==> src/rtl/keypad_emulator.sv <==
// keypad_emulator
//   Responder side of a 4x4 matrix-keypad scan interface. It stands in for a
//   physical keypad between a scanner's column strobes and its row inputs. A
//   key press is requested over a valid/ready handshake. While the contact is
//   closed, the latched key's row line follows the latched column strobe with
//   no register stage. Contact bounce can optionally be injected on press and
//   on release.
//
// Ports
//   clk        in   1  system clock, rising edge
//   rst        in   1  synchronous reset, active-high
//   key_valid  in   1  press request
//   key_ready  out  1  request accepted when high (IDLE and not in reset)
//   key_code   in   4  key to press: row = key_code[3:2], col = key_code[1:0]
//   key_bounce in   1  1 = inject bounce on press and release
//   col_in     in   4  column strobes from scanner, active-low
//   row_out    out  4  row sense lines, active-low, idle 4'hF
//   busy       out  1  high whenever a press sequence is in progress
//   pressed    out  1  registered contact state (1 = closed)
module keypad_emulator #(
  parameter int HOLD_CYCLES    = 2000,
  parameter int BOUNCE_CYCLES  = 64,
  parameter int BOUNCE_TOGGLES = 4,
  parameter int CNT_W          = 16
) (
  input  logic       clk,
  input  logic       rst,
  input  logic       key_valid,
  output logic       key_ready,
  input  logic [3:0] key_code,
  input  logic       key_bounce,
  input  logic [3:0] col_in,
  output logic [3:0] row_out,
  output logic       busy,
  output logic       pressed
);

  localparam int HALVES = 2 * BOUNCE_TOGGLES;
  localparam int HP_W   = (HALVES > 2) ? $clog2(HALVES) : 1;

  // Counters run down from period-1 to 0, so every phase lasts exactly period cycles.
  localparam logic [CNT_W-1:0] HOLD_LOAD = CNT_W'(HOLD_CYCLES - 1);
  localparam logic [CNT_W-1:0] BNC_LOAD  = CNT_W'(BOUNCE_CYCLES - 1);
  localparam logic [CNT_W-1:0] CNT_ZERO  = CNT_W'(0);
  localparam logic [CNT_W-1:0] CNT_ONE   = CNT_W'(1);
  localparam logic [HP_W-1:0]  HP_LAST   = HP_W'(HALVES - 1);
  localparam logic [HP_W-1:0]  HP_ZERO   = HP_W'(0);
  localparam logic [HP_W-1:0]  HP_ONE    = HP_W'(1);

  typedef enum logic [2:0] {
    IDLE      = 3'd0,
    BNC_PRESS = 3'd1,
    HOLD      = 3'd2,
    BNC_REL   = 3'd3,
    GAP       = 3'd4
  } state_t;

  state_t           state_r,   state_s;
  logic [CNT_W-1:0] cnt_r,     cnt_s;
  logic [HP_W-1:0]  half_r,    half_s;
  logic             pressed_r, pressed_s;
  logic [3:0]       code_r,    code_s;
  logic             bounce_r,  bounce_s;

  // State, counters, contact and latched request registers with synchronous reset.
  always_ff @(posedge clk) begin
    if (rst) begin
      state_r   <= IDLE;
      cnt_r     <= CNT_ZERO;
      half_r    <= HP_ZERO;
      pressed_r <= 1'b0;
      code_r    <= 4'h0;
      bounce_r  <= 1'b0;
    end else begin
      state_r   <= state_s;
      cnt_r     <= cnt_s;
      half_r    <= half_s;
      pressed_r <= pressed_s;
      code_r    <= code_s;
      bounce_r  <= bounce_s;
    end
  end

  // Next-state logic; the contact value for the coming phase is set on the edge that enters it.
  always_comb begin
    state_s   = state_r;
    cnt_s     = cnt_r;
    half_s    = half_r;
    pressed_s = pressed_r;
    code_s    = code_r;
    bounce_s  = bounce_r;
    case (state_r)
      IDLE: begin
        pressed_s = 1'b0;
        if (key_valid) begin
          code_s    = key_code;
          bounce_s  = key_bounce;
          // Both the bounce pattern and the plain hold start with the contact closed.
          pressed_s = 1'b1;
          half_s    = HP_ZERO;
          if (key_bounce) begin
            state_s = BNC_PRESS;
            cnt_s   = BNC_LOAD;
          end else begin
            state_s = HOLD;
            cnt_s   = HOLD_LOAD;
          end
        end else begin
          state_s = IDLE;
        end
      end
      BNC_PRESS: begin
        if (cnt_r == CNT_ZERO) begin
          if (half_r == HP_LAST) begin
            state_s   = HOLD;
            cnt_s     = HOLD_LOAD;
            pressed_s = 1'b1;
          end else begin
            half_s    = half_r + HP_ONE;
            cnt_s     = BNC_LOAD;
            pressed_s = ~pressed_r;
          end
        end else begin
          cnt_s = cnt_r - CNT_ONE;
        end
      end
      HOLD: begin
        if (cnt_r == CNT_ZERO) begin
          // Release bounce starts open, so the contact opens on this edge either way.
          pressed_s = 1'b0;
          half_s    = HP_ZERO;
          if (bounce_r) begin
            state_s = BNC_REL;
            cnt_s   = BNC_LOAD;
          end else begin
            state_s = GAP;
            cnt_s   = HOLD_LOAD;
          end
        end else begin
          cnt_s = cnt_r - CNT_ONE;
        end
      end
      BNC_REL: begin
        if (cnt_r == CNT_ZERO) begin
          if (half_r == HP_LAST) begin
            state_s   = GAP;
            cnt_s     = HOLD_LOAD;
            pressed_s = 1'b0;
          end else begin
            half_s    = half_r + HP_ONE;
            cnt_s     = BNC_LOAD;
            pressed_s = ~pressed_r;
          end
        end else begin
          cnt_s = cnt_r - CNT_ONE;
        end
      end
      GAP: begin
        pressed_s = 1'b0;
        if (cnt_r == CNT_ZERO) begin
          state_s = IDLE;
        end else begin
          cnt_s = cnt_r - CNT_ONE;
        end
      end
      default: begin
        state_s   = IDLE;
        cnt_s     = CNT_ZERO;
        half_s    = HP_ZERO;
        pressed_s = 1'b0;
      end
    endcase
  end

  // Row sense: zero-latency path from the column strobes, gated by the registered contact.
  always_comb begin
    row_out = 4'hF;
    if (pressed_r && (col_in[code_r[1:0]] == 1'b0)) begin
      row_out[code_r[3:2]] = 1'b0;
    end else begin
      row_out = 4'hF;
    end
  end

  assign pressed   = pressed_r;
  assign busy      = (state_r != IDLE);
  assign key_ready = (state_r == IDLE) && !rst;

endmodule

==> config.mk <==
export PLATFORM = ihp-sg13g2
export DESIGN_NAME = keypad_emulator
export DESIGN_NICKNAME = d
export VERILOG_FILES = /design/src/rtl/keypad_emulator.sv
export SDC_FILE = /design/constraint.sdc
export NUM_CORES = 1
export LEC_CHECK = 0
export ABC_AREA = 1
export BUFFER_PORTS_ARGS = -buffer_cell sg13g2_buf_2
export CORE_MARGIN = 20
export CORE_UTILIZATION = 45
export CTS_CLUSTER_SIZE = 8
export DETAILED_ROUTE_END_ITERATION = 10
export PLACE_DENSITY = 0.62
export SLEW_MARGIN = 20
export SYNTH_ARGS = -nofsm -noshare
export SYNTH_HDL_FRONTEND = slang
export SYNTH_SLANG_ARGS = --single-unit
==> constraint.sdc <==
create_clock -name clk -period 3.15 [get_ports clk]
set_input_delay 0.63 -clock clk [delete_from_list [all_inputs] [get_ports clk]]
set_output_delay 0.63 -clock clk [all_outputs]
set_load 0.01 [all_outputs]
==> ihp-sg13g2_excerpts/config.mk <==
# Some lines of ihp-sg13g2/config.mk
# A value set with ?= is a default, which the design's own settings replace.
export DONT_USE_CELLS += \
sg13g2_lgcp_1 \
sg13g2_sighold \
sg13g2_slgcp_1 \
sg13g2_dfrbp_2
export MIN_ROUTING_LAYER    ?= Metal2
export MAX_ROUTING_LAYER    ?= Metal5
==> ihp-sg13g2_excerpts/tech.lef <==
# Some lines of ihp-sg13g2/lef/sg13g2_tech.lef
LAYER Metal1
  TYPE ROUTING ;
  DIRECTION HORIZONTAL ;
  PITCH 0.42 ;
  WIDTH 0.16 ;
END Metal1
LAYER Metal2
  TYPE ROUTING ;
  DIRECTION VERTICAL ;
  PITCH 0.48 ;
  WIDTH 0.20 ;
END Metal2
LAYER Metal3
  TYPE ROUTING ;
  DIRECTION HORIZONTAL ;
  PITCH 0.42 ;
  WIDTH 0.20 ;
END Metal3
LAYER Metal4
  TYPE ROUTING ;
  DIRECTION VERTICAL ;
  PITCH 0.48 ;
  WIDTH 0.20 ;
END Metal4
LAYER Metal5
  TYPE ROUTING ;
  DIRECTION HORIZONTAL ;
  PITCH 0.42 ;
  WIDTH 0.20 ;
END Metal5
# Some lines of ihp-sg13g2/lef/sg13g2_stdcell.lef
SITE CoreSite
  CLASS CORE ;
  SIZE 0.48 BY 3.78 ;
END CoreSite
==> ihp-sg13g2_excerpts/setRC.tcl <==
# Some lines of ihp-sg13g2/setRC.tcl
# Resistance in kohm and capacitance in pF, per um of wire. Final timing uses extracted values instead.
set_layer_rc -layer Metal2 -resistance 2.53519E-03 -capacitance 1.69121E-04
set_layer_rc -layer Metal3 -resistance 1.54329E-03 -capacitance 1.82832E-04
set_layer_rc -layer Metal4 -resistance 6.31424E-04 -capacitance 1.66454E-04
set_layer_rc -layer Metal5 -resistance 6.84051E-04 -capacitance 8.57431E-05
set_wire_rc -signal -resistance 2.07259E-03 -capacitance 1.73072E-04
set_wire_rc -clock -resistance 2.48603E-03 -capacitance 1.44812E-04
==> ihp-sg13g2_excerpts/cells.lib <==
/* An excerpt, not the whole library; the values are those that the flow read. It holds, for a
   selection of cell families, the type with the most total area after synthesis. It also covers
   part of the worst setup path after layout. Delay tables are given for some arcs of that path, cut
   to the rows and columns near its slews and loads. The other tables are samples, cut to their
   first index points. Everything else is left out. */
/* ihp-sg13g2/lib/sg13g2_stdcell_typ_1p20V_25C.lib */
library (sg13g2_stdcell_typ_1p20V_25C) {
  delay_model : table_lookup;
  capacitive_load_unit (1,pf);
  leakage_power_unit : "1pW";
  time_unit : "1ns";
  voltage_unit : "1V";
  nom_temperature : 25;
  nom_voltage : 1.2;
  operating_conditions (sg13g2_stdcell_typ_1p20V_25C) {
    process : 1;
    temperature : 25;
    voltage : 1.2;
  }
  power_lut_template (POWER_7x7ds1) {
    variable_1 : input_transition_time;
    variable_2 : total_output_net_capacitance;
  }
  lu_table_template (TIMING_DELAY_7x7ds1) {
    variable_1 : input_net_transition;
    variable_2 : total_output_net_capacitance;
  }
  power_lut_template (passive_POWER_7x1ds1) {
    variable_1 : input_transition_time;
  }
  cell (sg13g2_a21oi_1) {
    area : 9.072;
    cell_leakage_power : 114.477;
    pin (Y) {
      direction : "output";
      function : "!((A1*A2)+B1)";
      max_capacitance : 0.3;
      internal_power () {
        related_pin : "B1";
        rise_power (POWER_7x7ds1) {
          index_1 ("0.0186, 0.0966");
          index_2 ("0.001, 0.0234, 0.039");
          values ( \
            "0.00220478, 0.00264468, 0.0026041", \
            "0.00214634, 0.00240001, 0.00244723" \
          );
        }
      }
    }
    pin (A1) {
      direction : "input";
      capacitance : 0.00301392;
    }
    pin (A2) {
      direction : "input";
      capacitance : 0.00304949;
    }
    pin (B1) {
      direction : "input";
      capacitance : 0.00287829;
    }
  }
  cell (sg13g2_dfrbpq_1) {
    area : 48.9888;
    cell_leakage_power : 510.516;
    pin (Q) {
      direction : "output";
      function : "IQ";
      max_capacitance : 0.3;
      timing () {
        related_pin : "CLK";
        timing_sense : non_unate;
        timing_type : rising_edge;
        cell_fall (TIMING_DELAY_7x7ds1) {
          index_1 ("0.0186, 0.0966, 0.174");
          index_2 ("0.001, 0.0234, 0.039");
          values ( \
            "0.154285, 0.209118, 0.243731", \
            "0.191894, 0.246853, 0.281603", \
            "0.217177, 0.272107, 0.306819" \
          );
        }
      }
    }
    pin (CLK) {
      direction : "input";
      capacitance : 0.00276968;
      internal_power () {
        rise_power (passive_POWER_7x1ds1) {
          index_1 ("0.0186, 0.0966, 0.174");
          values ( \
            "0.0110468, 0.0106605, 0.0106869" \
          );
        }
      }
    }
    pin (D) {
      direction : "input";
      capacitance : 0.00141962;
    }
    pin (RESET_B) {
      direction : "input";
      capacitance : 0.00508666;
    }
    ff (IQ,IQN) {
      clear : "RESET_B'";
      clocked_on : "CLK";
      next_state : "D";
    }
  }
  cell (sg13g2_nand2_1) {
    area : 7.2576;
    cell_leakage_power : 81.2456;
    pin (Y) {
      direction : "output";
      function : "!(A*B)";
      max_capacitance : 0.3;
    }
    pin (A) {
      direction : "input";
      capacitance : 0.00288593;
    }
    pin (B) {
      direction : "input";
      capacitance : 0.00297812;
    }
  }
  cell (sg13g2_nand3_1) {
    area : 9.072;
    pin (Y) {
      direction : "output";
      function : "!(A*B*C)";
      max_capacitance : 0.3;
      timing () {
        related_pin : "A";
        timing_sense : negative_unate;
        timing_type : combinational;
        cell_fall (TIMING_DELAY_7x7ds1) {
          index_1 ("0.0186, 0.0966, 0.174, 0.3294");
          index_2 ("0.001, 0.0234, 0.039, 0.0648");
          values ( \
            "0.0439296, 0.180243, 0.273306, 0.426913", \
            "0.0694206, 0.217081, 0.310674, 0.464647", \
            "0.0856332, 0.252329, 0.347774, 0.502035", \
            "0.108146, 0.311207, 0.416124, 0.575859" \
          );
        }
      }
    }
    pin (A) {
      direction : "input";
      capacitance : 0.00287977;
    }
    pin (B) {
      direction : "input";
      capacitance : 0.00300949;
    }
    pin (C) {
      direction : "input";
      capacitance : 0.00297917;
    }
  }
  cell (sg13g2_nor2_1) {
    area : 7.2576;
    cell_leakage_power : 82.9235;
    pin (Y) {
      direction : "output";
      function : "!(A+B)";
      max_capacitance : 0.3;
      timing () {
        related_pin : "A";
        timing_sense : negative_unate;
        timing_type : combinational;
        cell_rise (TIMING_DELAY_7x7ds1) {
          index_1 ("0.0186, 0.0966");
          index_2 ("0.001, 0.0234");
          values ( \
            "0.0419479, 0.172917", \
            "0.0656106, 0.20404" \
          );
        }
      }
      timing () {
        related_pin : "B";
        timing_sense : negative_unate;
        timing_type : combinational;
        cell_fall (TIMING_DELAY_7x7ds1) {
          index_1 ("0.0186, 0.0966");
          index_2 ("0.001, 0.0234");
          values ( \
            "0.0219387, 0.0737406", \
            "0.0431965, 0.119781" \
          );
        }
      }
    }
    pin (A) {
      direction : "input";
      capacitance : 0.00304068;
    }
    pin (B) {
      direction : "input";
      capacitance : 0.00291906;
    }
  }
  cell (sg13g2_nor2_2) {
    area : 10.8864;
    pin (Y) {
      direction : "output";
      function : "!(A+B)";
      max_capacitance : 0.3;
      timing () {
        related_pin : "A";
        timing_sense : negative_unate;
        timing_type : combinational;
        cell_rise (TIMING_DELAY_7x7ds1) {
          index_1 ("0.0186, 0.0966");
          index_2 ("0.001, 0.0234");
          values ( \
            "0.0393946, 0.106203", \
            "0.0627281, 0.136898" \
          );
        }
      }
    }
    pin (A) {
      direction : "input";
      capacitance : 0.00580332;
    }
    pin (B) {
      direction : "input";
      capacitance : 0.00560432;
    }
  }
  cell (sg13g2_nor3_2) {
    area : 16.3296;
    pin (Y) {
      direction : "output";
      function : "!(A+B+C)";
      max_capacitance : 0.6;
      timing () {
        related_pin : "C";
        timing_sense : negative_unate;
        timing_type : combinational;
        cell_rise (TIMING_DELAY_7x7ds1) {
          index_1 ("0.174, 0.3294");
          index_2 ("0.001, 0.0468");
          values ( \
            "0.0837911, 0.313448", \
            "0.103388, 0.372808" \
          );
        }
      }
    }
    pin (A) {
      direction : "input";
      capacitance : 0.00575969;
    }
    pin (B) {
      direction : "input";
      capacitance : 0.0057518;
    }
    pin (C) {
      direction : "input";
      capacitance : 0.00557185;
    }
  }
}
Word-level counts from Yosys, hierarchy flattened
Index checks and enable logic that the tools add are counted.

word-level totals
  input port bits = 12
  output and inout bits = 7
  flip-flop bits (word level) = 28

operators by class
  reductions and logical operators = 13
  multiplexer cells = 34
  bitwise gates (word level) = 4
  magnitude comparators = 3
  equal/unequal tests = 15
  add/sub/neg operators = 2

operators by type and width
  operator                                            count
  2-to-1 mux 16 bit                                   4
  one-hot mux 16 bit (4 select lines)                 1
  2-to-1 mux 11 bit                                   3
  2-to-1 mux 3 bit                                    11
  inequality test 2 bit, second input constant        9
  logical NOT 16 bit                                  1
  subtractor 16 x 1 -> 16 bit, second input constant  1
  one-hot mux 3 bit (5 select lines)                  1
  one-hot mux 3 bit (4 select lines)                  1
  2-to-1 mux 1 bit                                    8
  == test 3 x 2 -> 1 bit, second input constant       2
  == test 3 bit, second input constant                2
  < comparator 2 x 3 -> 1 bit, second input constant  2
  AND reduction 6 bit                                 1
  AND reduction 5 bit                                 1
  2-to-1 mux 4 bit                                    1
  inverter 4 bit                                      1
  one-hot mux 1 bit (4 select lines)                  1
  AND reduction 2 bit                                 2
  adder 3 x 1 -> 3 bit, second input constant         1
  == test 3 x 1 -> 1 bit, second input constant       1
  logical AND 1 bit                                   3
  logical NOT 3 bit                                   1
  inverter 1 bit                                      3
  9 further kinds                                     9

Logic depth before layout (Yosys ltp)
  depth in word-level cells = 6
  depth in mapped cells = 12
  depth with buffers taken out = 12

Least setup slack after synthesis
OpenSTA, ideal clock, no wires.

  path kind = register -> register
  start point = register cnt_r[0]
  end point = register half_r[2]
  path buffers = 0
  arrival time = 1.631 ns
  library setup time = 0.121 ns
  cell stages (with the launch flop) = 12
  data required time = 3.029 ns
  setup slack = 1.397 ns
  cell sequence = dfrbpq_1 > nor2_2 > nand4_1 > nor3_2 > nand4_1 > nor3_2 > nand3_1 > nand2_2 > nand3_1 > nor2_1 > nor2_1 > nor2_1

between the ends
  cells in the longest elaborated chain, start to end = 3
  elaborated cells between the ends (all ways) = 4
  classes of those cells = eq/ne: 2; reduce/logical: 2

RTL lines
  element                                                                                   RTL line       text
  start, declared                                                                           59             logic [CNT_W-1:0] cnt_r, cnt_s;
  start signal, assigned                                                                    76             cnt_r <= cnt_s;
  logical NOT 16 bit (*)                                                                    113, 128, 144
  inequality test 2 x 1 -> 1 bit (no source line) or inequality test 2 bit (tied branches)  n/a
  AND reduction 5 bit (no source line) (*)                                                  n/a
  end signal, assigned                                                                      77             half_r <= half_s;
  end, declared                                                                             60             logic [HP_W-1:0] half_r, half_s;

Every way passes the cells marked *; elsewhere a longest branch is shown, timed or not.
A chain may end at the register's enable or synchronous reset.

Final worst setup path
Same ends and word-level chain as after synthesis.

The excerpt's cells in the synthesized netlist
instances and area
  cell type         count  area of all instances (µm²)
  dfrbpq_1          28     1371.7
  a21oi_1           33     299.4
  nand2_1           41     297.6
  nor2_1            37     268.5
  nand3_1           4      36.3
  nor3_2            2      32.7
  nor2_2            1      10.9
  other types (14)  100    860.0
  all cells         246    3176.9

Cell delays on the worst setup path of the routed design
With extracted wires. A load is pins plus wire; the timer also models wire resistance, so a delay can differ from the table's value at that load.

start of the path
  path kind = register -> register
  clock arrival at the launching flip-flop = 0.1926 ns

arc by arc
  cell type  timing arc  transitions  input wire delay (ns)  input slew (ns)  fanout  load capacitance (pF)  arc delay (ns)
  dfrbpq_1   CLK->Q      rise->fall   0.0000                 0.0478           4       0.0179                 0.2098
  nor2_2     A->Y        fall->rise   0.0001                 0.0628           4       0.0175                 0.1048
  nand4_1    A->Y        rise->fall   0.0002                 0.0913           4       0.0170                 0.2142
  nor3_2     C->Y        fall->rise   0.0001                 0.2167           3       0.0142                 0.1587
  nand4_1    A->Y        rise->fall   0.0001                 0.1442           4       0.0202                 0.2621
  nor3_2     C->Y        fall->rise   0.0001                 0.2564           6       0.0217                 0.2074
  nand3_1    A->Y        rise->fall   0.0002                 0.1926           3       0.0138                 0.1860
  nand2_2    A->Y        fall->rise   0.0001                 0.1566           5       0.0240                 0.1008
  nand3_1    A->Y        rise->fall   0.0002                 0.0818           6       0.0262                 0.2266
  nor2_1     B->Y        fall->rise   0.0004                 0.2345           1       0.0034                 0.0963
  nor2_1     B->Y        rise->fall   0.0000                 0.0821           1       0.0038                 0.0484
  nor2_1     A->Y        fall->rise   0.0000                 0.0310           1       0.0021                 0.0524

end of the path
  arrival time = 2.0616 ns
  data required time = 3.2238 ns
  setup slack = 1.1621 ns

==> run_summary.xml <==
<?xml version="1.0" encoding="UTF-8"?>
<metrics>
  <group name="clock_network">
    <metric name="htree_num_levels" unit="">2</metric>
    <metric name="clock_latency" unit="ns">0.19</metric>
    <metric name="cts.root.buffer_cell" unit="">buf_4</metric>
    <metric name="post_cts.resized_instances" unit="">0</metric>
    <metric name="tritoncts_clock_tree" unit="">done</metric>
    <metric name="cts_made_buffers" unit="">5</metric>
    <metric name="post_cts.repair.setup_buffers" unit="">0</metric>
    <metric name="cts_max_path_buffers" unit="">2</metric>
    <metric name="post_cts_hold_buffer_count" unit="">0</metric>
    <metric name="clk_pin_slew_worst_paths" unit="ns">0.05</metric>
    <metric name="clock_sinks" unit="">28</metric>
  </group>
  <group name="power_and_ir_drop">
    <metric name="total_leakage_power" unit="nW">193.0</metric>
    <metric name="maximum_resistive_drop_on_vdd" unit="uV">3550</metric>
    <metric name="relative_contribution_of_the_clock_network_to_total_power" unit="%">9.5</metric>
    <metric name="share_seq_of_total_power" unit="%">51.6</metric>
    <metric name="power_switching" unit="W">0.0004570</metric>
    <metric name="p_int" unit="W">0.0008913</metric>
    <metric name="comb_power_share" unit="%">38.9</metric>
    <metric name="swShare" unit="%">33.89</metric>
    <metric name="power.density_cell_area" unit="nW/um^2">369.2</metric>
  </group>
  <group name="worst_setup_path">
    <metric name="critical_path_cell_count" unit="">11</metric>
    <metric name="timing.critical_path.required" unit="ns">3.22</metric>
    <metric name="cp_cell_sequence" unit="">nor2_2 -&gt; nand4_1 -&gt; nor3_2 -&gt; nand4_1 -&gt; nor3_2 -&gt; nand3_1 -&gt; nand2_2 -&gt; nand3_1 -&gt; nor2_1 -&gt; nor2_1 -&gt; nor2_1</metric>
    <metric name="number_of_buffers_and_inverters_on_the_critical_path" unit="">0</metric>
    <metric name="timing.reg2reg.setup_slack" unit="ns">1.16</metric>
    <metric name="critPathMaxFanout" unit="">6</metric>
    <metric name="worst_path_most_repeated_cell" unit="">nor2_1</metric>
    <metric name="crit_path_top_delay_cell" unit="">nand4_1</metric>
    <metric name="critical_path.reg2reg.startpoint" unit="">cnt_r[0]$_SDFFE_PP0P_</metric>
    <metric name="crit_path_max_incr_delay" unit="ns">0.26</metric>
    <metric name="crit_family" unit="">simple AND/OR/NAND/NOR gates</metric>
    <metric name="setup.worst_path.end_class" unit="">flop</metric>
    <metric name="worstRegToRegCells" unit="">11</metric>
    <metric name="setup.worst_path.start_class" unit="">flop</metric>
    <metric name="cp-startpoint" unit="">cnt_r[0]$_SDFFE_PP0P_</metric>
    <metric name="critPathArrivalTime" unit="ns">2.06</metric>
    <metric name="worstSetupPathType" unit="">flop to flop</metric>
    <metric name="r2r_end" unit="">half_r[2]$_SDFFE_PP0P_</metric>
    <metric name="cp-endpoint" unit="">half_r[2]$_SDFFE_PP0P_</metric>
  </group>
  <group name="run_status">
    <metric name="status" unit="">finished, final reports clean</metric>
  </group>
  <group name="floorplan">
    <metric name="dieArea" unit="sq um">15380</metric>
    <metric name="well_tap_count" unit="">0</metric>
    <metric name="floorplan.die.height" unit="um">124.0</metric>
    <metric name="placementRows" unit="">21</metric>
    <metric name="core_area" unit="sq um">6630</metric>
    <metric name="die-width" unit="um">124.0</metric>
    <metric name="start_util" unit="%">47.92</metric>
    <metric name="design.portCount" unit="">19</metric>
  </group>
  <group name="synth">
    <metric name="average_instance_area_after_synthesis" unit="sq um">12.91</metric>
    <metric name="synthesis.area" unit="sq um">3177</metric>
    <metric name="synth_cells" unit="">246</metric>
    <metric name="yosys_register_bits" unit="">28</metric>
    <metric name="synth-seq-area-share" unit="%">43.18</metric>
    <metric name="synthDistinctLibCells" unit="">21</metric>
    <metric name="ys_warns" unit="">1</metric>
  </group>
  <group name="routing">
    <metric name="drtPass1Iterations" unit="">4</metric>
    <metric name="final_antenna_net_count" unit="">0</metric>
    <metric name="detail_route.iter0.violations" unit="">43</metric>
    <metric name="route.vias.total" unit="">1600</metric>
    <metric name="post-route-drc-count" unit="">0</metric>
    <metric name="drt_wl_total" unit="mm">5.330</metric>
    <metric name="detail_route.vias_per_cell" unit="">5.298</metric>
    <metric name="wire_per_inst" unit="um">17.65</metric>
  </group>
  <group name="sta">
    <metric name="max_slew_margin" unit="%">89.77</metric>
    <metric name="grt_setup_unrepaired" unit="">no</metric>
    <metric name="timing.clock.skew" unit="ns">0.002620</metric>
    <metric name="final.min_clock_period" unit="ns">1.988</metric>
    <metric name="final-max-slew-violation-count" unit="">0</metric>
    <metric name="tightest_slew" unit="ns">0.2564</metric>
    <metric name="hold_fails_final_rpt" unit="">0</metric>
    <metric name="max_fanout_violation_count" unit="">0</metric>
    <metric name="final_tns_setup" unit="ns">0</metric>
    <metric name="final_min_period_over_clock_period" unit="%">63.11</metric>
    <metric name="clock.fmax" unit="MHz">503.1</metric>
    <metric name="finalSetupViolCount" unit="">0</metric>
    <metric name="final.setup.worst_slack" unit="ns">1.162</metric>
  </group>
  <group name="finish">
    <metric name="fill_cells" unit="">402</metric>
    <metric name="multi_input_comb_area" unit="sq um">1608</metric>
    <metric name="area_growth_syn_to_layout" unit="%">14.96</metric>
    <metric name="post_route_cells_drive_above_1_share" unit="%">9.272</metric>
    <metric name="layout.area.seq" unit="sq um">1372</metric>
    <metric name="antenna_cells" unit="">0</metric>
    <metric name="fin_nets" unit="">316</metric>
    <metric name="post-route-cell-area" unit="sq um">3652</metric>
  </group>
  <group name="grt">
    <metric name="groute.layer.metal2.usage" unit="%">12.16</metric>
    <metric name="global_route.usage.total" unit="%">4.912</metric>
    <metric name="via_count_of_the_first_global_routing_pass" unit="">1648</metric>
    <metric name="maximum_number_of_pins_on_one_net_before_global_route_repair" unit="">9</metric>
    <metric name="gr-usage-metal4" unit="%">0</metric>
    <metric name="metal3_usage" unit="%">7.996</metric>
    <metric name="antenna_found_initial" unit="">0</metric>
    <metric name="grt_first_pass_wirelength" unit="mm">8.913</metric>
    <metric name="grt_most_used_layer" unit="">Metal2</metric>
    <metric name="global_route.overflow_total" unit="">0</metric>
  </group>
  <group name="placed_design">
    <metric name="io_buffer_count" unit="">18</metric>
    <metric name="dp_worst_setup_slack" unit="ns">1.179</metric>
    <metric name="place.detailed.hpwl" unit="mm">4.364</metric>
    <metric name="globalplace.congestion" unit="">0.4767</metric>
    <metric name="placed_area" unit="sq um">3580</metric>
  </group>
  <group name="job">
    <metric name="max_cap_violations" unit="">0</metric>
  </group>
  <group name="hold_path">
    <metric name="hold_path_class" unit="">flop to flop</metric>
  </group>
</metrics>
registers in the layout, indices dropped and copies added, names as in the netlist:
signal,count
code_r,4
pressed,1
bounce_r,1
state_r,3
cnt_r,16
half_r,3
synthesized netlist by cell type (all sizes together):
master | n | share of area (%)
a22oi | 2 | 0.68
o21ai | 26 | 7.4
nor2 | 38 | 8.8
nand3 | 4 | 1.1
tiehi | 1 | 0.23
nand2 | 43 | 10
inv | 31 | 5.3
nor2b | 9 | 2.6
and2 | 1 | 0.29
nand4 | 6 | 2.1
dfrbpq | 28 | 43
xnor2 | 7 | 3.2
xor2 | 1 | 0.46
nand2b | 3 | 0.86
nor3 | 7 | 2.5
a21o | 3 | 1.2
buf | 3 | 0.69
a21oi | 33 | 9.4
worst reg2reg max path: cells and delay by family (launching register included):
kind,cells,stage delay (ns)
DFF,1,0.21
and+or+nand+nor,11,1.66
area by class of cell:
cell class / count / area share, %
Multi-Input combinational cell: 183 / 44.01
Tie cell: 28 / 5.564
Inverter: 31 / 4.620
Timing Repair Buffer: 27 / 6.259
Sequential cell: 28 / 37.56
Clock buffer: 5 / 1.987
worst min path at each step:
stage / start / to / depth (start not counted)
2_1_floorplan: code_r[1]$_SDFFE_PP0P_ / code_r[1]$_SDFFE_PP0P_ / 2
3_3_place_gp: code_r[2]$_SDFFE_PP0P_ / code_r[2]$_SDFFE_PP0P_ / 2
3_5_place_dp: code_r[2]$_SDFFE_PP0P_ / code_r[2]$_SDFFE_PP0P_ / 2
4_1_cts: code_r[2]$_SDFFE_PP0P_ / code_r[2]$_SDFFE_PP0P_ / 2
5_1_grt: code_r[2]$_SDFFE_PP0P_ / code_r[2]$_SDFFE_PP0P_ / 2
6_report: code_r[2]$_SDFFE_PP0P_ / code_r[2]$_SDFFE_PP0P_ / 2
logic make-up after synthesis:
group	count (synthesis)	share of synthesized area, %
other	1	0.2284
xor gates and xnor gates	8	3.655
buffers and inverters	34	5.997
AOI/OAI and AO/OA	64	18.73
and+or+nand+nor	111	28.21
DFF	28	43.18
cell usage in the layout (no fill, tap or decap), types with 2 or more instances in the layout:
master | netlist | final
dfrbpq_1 | 28 | 28
nor3_1 | 5 | 5
a21oi_1 | 33 | 33
inv_1 | 31 | 31
nand2_1 | 41 | 41
xnor2_1 | 7 | 7
nor2b_1 | 9 | 9
nand3_1 | 4 | 4
o21ai_1 | 26 | 26
a21o_1 | 3 | 3
nand2b_1 | 3 | 3
nand2_2 | 2 | 2
buf_2 | 0 | 18
nor3_2 | 2 | 2
nand4_1 | 6 | 6
a22oi_1 | 2 | 2
tiehi | 1 | 28
buf_1 | 3 | 9
buf_4 | 0 | 5
nor2_1 | 37 | 37
power groups by stage:
stage	combinational (W)	sequential (W)	clock (W)
2_1_floorplan	0.000397	0.000687	0
3_3_place_gp	0.000519	0.000703	0
3_5_place_dp	0.000525	0.000703	0
4_1_cts	0.000526	0.000696	0.000135
5_1_grt	0.000599	0.000706	0.000145
6_report	0.000524	0.000696	0.000128
metrics by stage:
step	std cells	util, %	hold slack [ns]	total power, W
floorplan	273	-	0.2771	0.001084
global placement	297	54.00	0.2982	0.001223
detailed placement	297	54.00	0.3007	0.001227
CTS	302	55.09	0.3146	0.001357
global route	302	55.09	0.3327	0.001449
finish	302	55.09	0.3066	0.001349
per-layer routing:
metal / part of all wire [%] / wire length [um]
Metal4: 1.7 / 91
Metal5: 0 / 0
Metal3: 44 / 2330
Metal2: 55 / 2908
No activity file was read; power rests on OpenSTA's default activity.
